## src/rtl/mbist_march_ctrl.sv

```systemverilog
// March C- BIST controller for a two-bank, byte-wide memory with a registered read port.
// Walks six march elements, compares each read one cycle later and reports/counts mismatches.
module mbist_march_ctrl #(
  parameter int N_ROWS = 1024,
  parameter int N_COLW = 128,
  parameter int CNT_W  = 16
) (
  input  logic             clk,
  input  logic             rst_n,
  input  logic             start,
  output logic             busy,
  output logic             done,
  output logic             pass,
  output logic             ce,
  output logic             we,
  output logic [9:0]       row_addr,
  output logic [9:0]       col_addr,
  output logic [1:0]       bank_addr,
  output logic [7:0]       data_gen,
  input  logic [7:0]       data_o,
  output logic             fault_valid,
  output logic [9:0]       fault_row,
  output logic [9:0]       fault_col,
  output logic [1:0]       fault_bank,
  output logic [7:0]       fault_syn,
  output logic [CNT_W-1:0] fault_cnt
);

  localparam int RW = (N_ROWS > 1) ? $clog2(N_ROWS) : 1;
  localparam int WW = (N_COLW > 1) ? $clog2(N_COLW) : 1;
  localparam logic [RW-1:0] ROW_LAST  = RW'(N_ROWS - 1);
  localparam logic [WW-1:0] WORD_LAST = WW'(N_COLW - 1);

  typedef enum logic [1:0] {S_IDLE, S_RUN, S_FLUSH, S_DONE} state_t;

  state_t           state_q, state_d;
  logic [2:0]       elem_q, elem_d;
  logic             phase_q, phase_d;
  logic             bank_q, bank_d;
  logic [RW-1:0]    row_q, row_d;
  logic [WW-1:0]    word_q, word_d;
  logic [CNT_W-1:0] cnt_q, cnt_d;
  logic             pass_q, pass_d;
  logic             rd_vld_q;
  logic [9:0]       flt_row_q, flt_col_q;
  logic [1:0]       flt_bank_q;
  logic [7:0]       flt_syn_q;
  logic [7:0]       exp_q;
  logic [9:0]       dly_row_q, dly_col_q;
  logic [1:0]       dly_bank_q;

  logic       run, two_op, down, at_last, next_down;
  logic       is_rd, is_wr, mismatch;
  logic [7:0] exp_val, wr_val, syn;
  logic [2:0] elem_nx;

  always_comb begin
    run       = (state_q == S_RUN);
    two_op    = (elem_q >= 3'd1) && (elem_q <= 3'd4);
    down      = (elem_q == 3'd3) || (elem_q == 3'd4);
    elem_nx   = elem_q + 3'd1;
    next_down = (elem_nx == 3'd3) || (elem_nx == 3'd4);
    at_last   = down ? (!bank_q && row_q == '0 && word_q == '0)
                     : (bank_q && row_q == ROW_LAST && word_q == WORD_LAST);
    is_rd     = run && (elem_q != 3'd0) && !phase_q;
    is_wr     = run && ((elem_q == 3'd0) || phase_q);
    exp_val   = ((elem_q == 3'd2) || (elem_q == 3'd4)) ? 8'hFF : 8'h00;
    wr_val    = ((elem_q == 3'd1) || (elem_q == 3'd3)) ? 8'hFF : 8'h00;
    syn       = data_o ^ exp_q;
    mismatch  = rd_vld_q && (syn != 8'h00);

    state_d = state_q;
    elem_d  = elem_q;
    phase_d = phase_q;
    bank_d  = bank_q;
    row_d   = row_q;
    word_d  = word_q;
    pass_d  = pass_q;
    cnt_d   = cnt_q;
    if (mismatch && cnt_q != '1) cnt_d = cnt_q + 1'b1;

    case (state_q)
      S_IDLE: begin
        if (start) begin
          state_d = S_RUN;
          elem_d  = 3'd0;
          phase_d = 1'b0;
          bank_d  = 1'b0;
          row_d   = '0;
          word_d  = '0;
          cnt_d   = '0;
          pass_d  = 1'b0;
        end
      end
      S_RUN: begin
        if (two_op && !phase_q) begin
          phase_d = 1'b1;
        end else begin
          phase_d = 1'b0;
          if (at_last) begin
            if (elem_q == 3'd5) begin
              state_d = S_FLUSH;
            end else begin
              // Each element restarts at its own first address in its own direction.
              elem_d = elem_nx;
              bank_d = next_down;
              row_d  = next_down ? ROW_LAST : '0;
              word_d = next_down ? WORD_LAST : '0;
            end
          end else if (!down) begin
            if (word_q == WORD_LAST) begin
              word_d = '0;
              if (row_q == ROW_LAST) begin
                row_d  = '0;
                bank_d = ~bank_q;
              end else begin
                row_d = row_q + 1'b1;
              end
            end else begin
              word_d = word_q + 1'b1;
            end
          end else begin
            if (word_q == '0) begin
              word_d = WORD_LAST;
              if (row_q == '0) begin
                row_d  = ROW_LAST;
                bank_d = ~bank_q;
              end else begin
                row_d = row_q - 1'b1;
              end
            end else begin
              word_d = word_q - 1'b1;
            end
          end
        end
      end
      S_FLUSH: begin
        state_d = S_DONE;
        pass_d  = (cnt_d == '0);
      end
      default: state_d = S_IDLE;
    endcase
  end

  always_ff @(posedge clk or negedge rst_n) begin
    if (!rst_n) begin
      state_q    <= S_IDLE;
      elem_q     <= '0;
      phase_q    <= 1'b0;
      bank_q     <= 1'b0;
      row_q      <= '0;
      word_q     <= '0;
      cnt_q      <= '0;
      pass_q     <= 1'b0;
      rd_vld_q   <= 1'b0;
      flt_row_q  <= '0;
      flt_col_q  <= '0;
      flt_bank_q <= '0;
      flt_syn_q  <= '0;
    end else begin
      state_q  <= state_d;
      elem_q   <= elem_d;
      phase_q  <= phase_d;
      bank_q   <= bank_d;
      row_q    <= row_d;
      word_q   <= word_d;
      cnt_q    <= cnt_d;
      pass_q   <= pass_d;
      rd_vld_q <= is_rd;
      if (mismatch) begin
        flt_row_q  <= dly_row_q;
        flt_col_q  <= dly_col_q;
        flt_bank_q <= dly_bank_q;
        flt_syn_q  <= syn;
      end
    end
  end

  // Compare stage: read address and expected background, aligned with data_o.
  always_ff @(posedge clk) begin
    exp_q      <= exp_val;
    dly_row_q  <= row_addr;
    dly_col_q  <= col_addr;
    dly_bank_q <= bank_addr;
  end

  assign busy        = run || (state_q == S_FLUSH);
  assign done        = (state_q == S_DONE);
  assign pass        = pass_q;
  assign ce          = run;
  assign we          = is_wr;
  assign row_addr    = run ? 10'(row_q) : 10'd0;
  assign col_addr    = run ? 10'({word_q, 3'b000}) : 10'd0;
  assign bank_addr   = run ? (bank_q ? 2'b10 : 2'b01) : 2'b00;
  assign data_gen    = is_wr ? wr_val : 8'h00;
  assign fault_valid = mismatch;
  assign fault_row   = mismatch ? dly_row_q  : flt_row_q;
  assign fault_col   = mismatch ? dly_col_q  : flt_col_q;
  assign fault_bank  = mismatch ? dly_bank_q : flt_bank_q;
  assign fault_syn   = mismatch ? syn        : flt_syn_q;
  assign fault_cnt   = cnt_q;

endmodule

```

## config.mk

```make
export PLATFORM = ihp-sg13g2
export DESIGN_NAME = mbist_march_ctrl
export DESIGN_NICKNAME = d
export VERILOG_FILES = /design/src/rtl/mbist_march_ctrl.sv
export SDC_FILE = /design/constraint.sdc
export NUM_CORES = 1
export LEC_CHECK = 0
export BUFFER_PORTS_ARGS = -buffer_cell sg13g2_buf_2
export CAP_MARGIN = 10
export CORE_MARGIN = 20
export CORE_UTILIZATION = 55
export CTS_BUF_LIST = sg13g2_buf_2 sg13g2_buf_4 sg13g2_buf_8
export DETAILED_ROUTE_END_ITERATION = 6
export PLACE_DENSITY = 0.82
export SYNTH_ARGS = -nofsm -noshare
export SYNTH_HDL_FRONTEND = slang
export SYNTH_SLANG_ARGS = --single-unit
```

## constraint.sdc

```tcl
create_clock -name clk -period 2.7 [get_ports clk]
set_clock_uncertainty 0.05 [all_clocks]
set_input_delay 0.81 -clock clk [delete_from_list [all_inputs] [get_ports clk]]
set_output_delay 0.81 -clock clk [all_outputs]
set_load 0.1 [all_outputs]
```

==> impl_metrics.toml, run 1 <==
[pwr]
switchingPower_mw = 0.4362
pwr-share-clk_pct = 29.7
power.internal_mw = 2.303
sequentialPowerShare_pct = 66.3
combPwrFrac_pct = 4.0
max-vdd-ir-drop_mv = 5.478
swShare_pct = 15.92
power.density_nw_per_um2 = 235.8
leakagePower_nw = 360.5

[finish]
design_area_um2 = 11620
nets = 674
area_delta_synth_final_pct = 31.24
n_antenna_cell = 0
fill_cells = 528
layout-drive-gt1-share_pct = 23.76

[place]
dpl.hpwl_um = 14870
portBuffers = 89
place_area_um2 = 10840
place_congestion = 0.5821

[sta]
hold_slack_ns = 0.2593
post-route-min-period_ns = 2.726
worst_slack_ns = -0.02552
finalHoldViolations = 0
fmax_mhz = 366.9
min_period_over_period_pct = 100.9
setup_violations = 6
worst_pin_slew_ns = 0.4787
rsz0062_at_grt = "yes"
drv_fanout = 1
slew_viol_final = 0
relSlewSlack_pct = 80.91

[run_status]
outcome = "finished, violations left"
violations = "fanout limit, setup timing"

[clock_tree]
h-tree-depth = 4
cts_made_buffers = 17
tritoncts = "built"
clock_path_buffers = 2
clock-sinks = 92
clkTransAtPathRegs_ns = 0.04
clk_latency_ns = 0.33
cts-root-buf = "buf_4"

[detailed_routing]
wire_per_inst_um = 33.55
drt_iter0_drc = 472
finalWirelength_um = 22310
vias = 4515
firstDrtPassIters = 5
ant_nets = 0
drcViolationCount = 0
routed_via_density = 6.789

[critical_path]
rrSetupSlack_ns = 0.65
crit_start = "data_o[6]"
crit_path_cell_trace = "buf_8 -> and4_1 -> mux2_1 -> a21o_2 -> buf_8 -> buf_8 -> a22oi_1 -> inv_2 -> buf_16"
worstPathRequired_ns = 1.84
critical_path.slowest_cell = "a21o_2"
cp_top_family = "buffers and inverters"
endpoint_kind = "output port"
worstPathMaxFanout = 7
cp.depth = 9
r2r_cells = 10
path_class = "primary input to output port"
critical_path.max_stage_delay_ns = 0.19
crit_top_cell = "buf_8"
start_kind = "primary input"
r2r_start = "exp_q[6]$_DFF_P_"
worstPathArrival_ns = 1.87
worst-path-buf-inv = 5

[synthesis]
yosys_most_used_dff = "dfrbpq_1"
ys.warnings.count = 1
netlist_area_um2 = 8851
seq_area_frac_synth_pct = 50.92
postSynthAreaPerCell_um2 = 17.05
ys_types = 39
synth_seq_cells = 92
synthCells = 519

[flow_run]
maxCapViolCount = 0

[grt]
grt.overflow.total = 0
grt_usage_pct = 9.747
grt_pass1_wl_um = 30780
first_global_vias = 4165
antenna_found_initial = 0
grt_max_degree = 17

[die]
die_h_um = 166.9
rows = 32
ios = 93
die_w_um = 166.9
initial_core_util_pct = 57.96
nWellTaps = 0
coreArea_um2 = 15270
die_area_um2 = 27840

[min_path]
worstHoldPathCells = 1
hold_class = "flop to flop"
holdCritStartpoint = "phase_q$_DFFE_PN0P_"
## final timing paths
check                                          to
max in group asynchronous  flt_syn_q[0]$_DFF_PN0_
max                                  fault_syn[0]
min reg2reg                    rd_vld_q$_DFF_PN0_
max reg2reg                      pass$_DFFE_PN0P_
min                            rd_vld_q$_DFF_PN0_
min in group asynchronous    row_q[2]$_DFFE_PN0P_
## synth_stat cells (2+ instances only)
cell / instances / share of area (%)
a21o_1: 10 / 1.4
a21oi_1: 15 / 1.5
a22oi_1: 6 / 0.74
and2_1: 28 / 2.9
and3_1: 4 / 0.57
and4_1: 5 / 0.82
buf_1: 25 / 2.1
buf_2: 11 / 1.1
buf_4: 5 / 0.82
buf_8: 6 / 1.6
dfrbpq_1: 92 / 51
inv_1: 20 / 1.2
mux2_1: 30 / 6.2
nand2_1: 42 / 3.4
nand2b_1: 4 / 0.41
nand3_1: 15 / 1.5
nand3b_1: 4 / 0.57
nand4_1: 10 / 1.2
nor2_1: 57 / 4.7
nor2b_1: 2 / 0.21
nor3_1: 26 / 2.7
nor3_2: 2 / 0.37
nor4_1: 12 / 1.5
o21ai_1: 46 / 4.7
or2_1: 3 / 0.31
or3_1: 2 / 0.29
or4_1: 3 / 0.49
xnor2_1: 12 / 2.0
xor2_1: 12 / 2.0
## per-layer routing
| layer | share of wire (%) | wire length [µm] | global-route usage (%) |
|---|---|---|---|
| Metal5 | 0.13 | 30 | 0 |
| Metal4 | 7.4 | 1642 | 0.2257 |
| Metal3 | 39 | 8662 | 13.76 |
| Metal2 | 54 | 11980 | 26.56 |
## sequential cells by signal, summed over array words and instances, names as in the netlist, 7 cells and up
signal and flops:
dly_col_q 7, dly_row_q 10, fault_cnt 16, flt_col_q 10, flt_row_q 10, flt_syn_q 8, row_q 10, word_q 7
## cell usage in the layout, fill, tap and decap left out, drive strengths merged
cell type,Yosys,routed
mux2,30,30
inv,20,24
nand3,15,15
nor4,13,13
and4,5,5
nor2b,2,2
nand2b,4,4
and2,29,29
buf,48,169
tielo,1,3
a21o,11,11
a221oi,1,1
tiehi,1,20
nand4,10,10
or3,2,2
dfrbpq,92,92
and3,5,5
a21oi,16,16
or4,3,3
xor2,12,12
nor2,57,57
nand2,43,43
or2,3,3
nor3,28,28
xnor2,12,12
a22oi,6,6
o21ai,46,46
nand3b,4,4
## area by class of cell
| class | count | area, µm² | share of cell area, % |
|---|---|---|---|
| flip-flops and latches | 92 | 4507 | 38.80 |
| multi-input cells | 357 | 3747 | 32.26 |
| repair buffers | 152 | 2664 | 22.93 |
| clock buffers | 17 | 391.9 | 3.374 |
| tie cells | 23 | 166.9 | 1.437 |
| inverters | 20 | 117.9 | 1.015 |
| clock inverters | 4 | 21.77 | 0.1874 |
## metrics by stage
stage	power (mW)	instances	setup WS (ns)	util, %	setup TNS, ns
3_3_place_gp	1.927	633	0.03221	70.98	0
2_1_floorplan	1.879	540	-0.2488	-	-1.493
3_5_place_dp	1.931	633	-0.03932	70.98	-0.2634
5_1_grt	2.791	665	-0.06533	76.07	-0.6384
4_1_cts	2.716	659	-0.01858	74.05	-0.09318
6_report	2.739	665	-0.02552	76.07	-0.07672
## power by group through the flow
stage	combinational (mW)	sequential (mW)	clock, mW
floorplan	0.0379	1.84	0
global placement	0.0935	1.83	0
global route	0.116	1.81	0.861
CTS	0.0989	1.81	0.803
detailed placement	0.0965	1.83	0
finish	0.111	1.82	0.813
## cells by family after synthesis
logic type	count (synthesis)	synth area share (%)
xor+xnor	24	3.936
other cells	2	0.1640
mux	30	6.150
compound gates	80	8.915
simple gates	223	22.57
buf+inv	68	7.339
flops	92	50.92
## timing repair
action	CTS	global route
resized for setup	8	28
endpoints found under the setup margin	25	30
setup buffers	5	6
pin swaps	3	8
hold buffers	0	0
(Power assumes the default switching activity.)
==> inputs of run 2 (changes only) <==
--- a/config.mk
+++ b/config.mk
@@ -11,7 +11,10 @@
 export CORE_UTILIZATION = 55
 export CTS_BUF_LIST = sg13g2_buf_2 sg13g2_buf_4 sg13g2_buf_8
 export DETAILED_ROUTE_END_ITERATION = 6
+export HOLD_SLACK_MARGIN = 0.06
 export PLACE_DENSITY = 0.82
+export SETUP_SLACK_MARGIN = 0.1
 export SYNTH_ARGS = -nofsm -noshare
 export SYNTH_HDL_FRONTEND = slang
 export SYNTH_SLANG_ARGS = --single-unit
+export TNS_END_PERCENT = 20
==> impl_metrics.toml, run 2 (synthesized netlist as in run 1, its figures left out) <==
[run_status]
outcome = "finished, violations left"
violations = "fanout limit, setup timing"

[min_path]
hold_class = "flop to flop"
worstHoldPathCells = 2

[sta]
slew_viol_final = 0
drv_fanout = 1
setup_violations = 29
post-route-min-period_ns = 2.799
rsz0062_at_grt = "yes"
finalHoldViolations = 0
relSlewSlack_pct = 76.55
min_period_over_period_pct = 103.7
worst_pin_slew_ns = 0.5880
worst_slack_ns = -0.09918
fmax_mhz = 357.2

[critical_path]
start_kind = "primary input"
worstPathMaxFanout = 7
cp_top_family = "buffers and inverters"
crit_path_cell_trace = "buf_16 -> and4_1 -> mux2_1 -> a21o_2 -> buf_8 -> buf_8 -> nand2_2 -> o21ai_1 -> buf_2 -> buf_16"
worst-path-buf-inv = 5
path_class = "primary input to output port"
worstPathArrival_ns = 1.94
critical_path.max_stage_delay_ns = 0.19
endpoint_kind = "output port"
worstPathRequired_ns = 1.84
critical_path.slowest_cell = "and4_1"
cp.depth = 10
r2r_cells = 10

[place]
place_congestion = 0.5815
placed_cells = 637
dpl.hpwl_um = 14710
portBuffers = 89
dp_slack_ns = -0.09969

[finish]
stdcell_count = 674
area_delta_synth_final_pct = 34.05
n_antenna_cell = 0
final_common_cell = "dfrbpq_1"
final_util_pct = 77.70
final_cell_mix = "92 x dfrbpq_1, 61 x buf_2, 57 x nor2_1"
layout-drive-gt1-share_pct = 24.63
largest_reg_flops = 16
nets = 683

[clock_tree]
cts_made_buffers = 17
ctsHoldBuffers = 0
cts-root-buf = "buf_4"
clkTransAtPathRegs_ns = 0.04
clock-sinks = 92
h-tree-depth = 4
clock_path_buffers = 2
clk_latency_ns = 0.34
tritoncts = "built"

[pwr]
power.internal_mw = 2.312
power.density_nw_per_um2 = 232.1
total_power_mw = 2.754
switchingPower_mw = 0.4420
swShare_pct = 16.05
pwr-share-clk_pct = 29.6
leakagePower_nw = 358.1
sequentialPowerShare_pct = 65.9
max-vdd-ir-drop_mv = 3.363
combPwrFrac_pct = 4.5

[die]
ios = 93
die_area_um2 = 27840
die_w_um = 166.9
die_h_um = 166.9
rows = 32
initial_core_util_pct = 57.96
nWellTaps = 0
coreArea_um2 = 15270

[detailed_routing]
ant_nets = 0
routed_via_density = 7.288
drt_iter0_drc = 492
drcViolationCount = 0
firstDrtPassIters = 5
finalWirelength_um = 25150
vias = 4912
wire_per_inst_um = 37.32

[flow_run]
maxCapViolCount = 0

[grt]
grt_usage_pct = 10.48
first_global_vias = 4315
grt_max_degree = 17
antenna_found_initial = 0
grt.overflow.total = 0
grt_pass1_wl_um = 32910
-- run 2: cell types whose count changed in the layout (fill, tap and decap cells not counted), sizes merged --
cell	previous run	this run
buf	169	178
-- run 2: power by group through the flow --
stage          clock, mW  combinational (mW)  sequential [mW]
2_1_floorplan          0              0.0379             1.84
3_3_place_gp           0              0.0934             1.83
3_5_place_dp           0              0.0960             1.83
4_1_cts            0.791               0.106             1.82
5_1_grt            0.861               0.128             1.81
6_report           0.815               0.124             1.82
-- run 2: stage by stage --
step	cell area, µm²	setup TNS (ns)	hold WS, ns
global placement	10860	0	0.2312
finish	11860	-1.300	0.2478
CTS	11620	-0.01425	0.2442
floorplan	9014	-4.862	0.2161
detailed placement	10860	-0.3126	0.2322
global route	11860	-2.389	0.2593
-- run 2: timing repair --
action / 4_1_cts / 5_1_grt
setup buffers: 3 / 13
resized for setup: 48 / 14
hold endpoints to repair: 0 / 0
endpoints found under the setup margin: 30 / 30
cloned: 0 / 0
pin swaps: 10 / 12
-- run 2: final cells by class --
type                    instances  area [µm²]
flip-flops and latches         92        4507
repair buffers                161        2879
multi-input cells             357        3772
tie cells                      23       166.9
fillers                       483        3406
inverters                      20       125.2
clock inverters                 4       21.77
clock buffers                  17       391.9
-- run 2: layer usage --
| layer | up-vias | global-route usage, % | wire length [µm] |
|---|---|---|---|
| Metal2 | 2397 | 28.85 | 12510 |
| Metal5 | - | 0 | 13 |
| Metal3 | 388 | 14.56 | 9808 |
| Metal1 | 2124 | - | - |
| Metal4 | 3 | 0.2419 | 2818 |
-- run 2: worst reg2reg max path: cells and delay by family (launching register included) --
family                 cells  stage delay, ns
flip-flops                 1            0.31
multiplexers               1            0.17
buffers and inverters      3            0.40
AND/OR/NAND/NOR            3            0.52
AO/OA/AOI/OAI              3            0.73
-- run 2: path summary, 6_finish.rpt --
kind / startpoint / endpoint / slack [ns]
setup reg to reg: exp_q[6]$_DFF_P_ / pass$_DFFE_PN0P_ / 0.41
hold / removal: pass$_DFFE_PN0P_ / pass$_DFFE_PN0P_ / 0.25
setup / recovery: data_o[0] / fault_syn[1] / -0.1
max in group asynchronous: rst_n / flt_col_q[4]$_DFF_PN0_ / 1.26
min in group asynchronous: rst_n / row_q[1]$_DFFE_PN0P_ / 0.66
hold reg to reg: pass$_DFFE_PN0P_ / pass$_DFFE_PN0P_ / 0.25
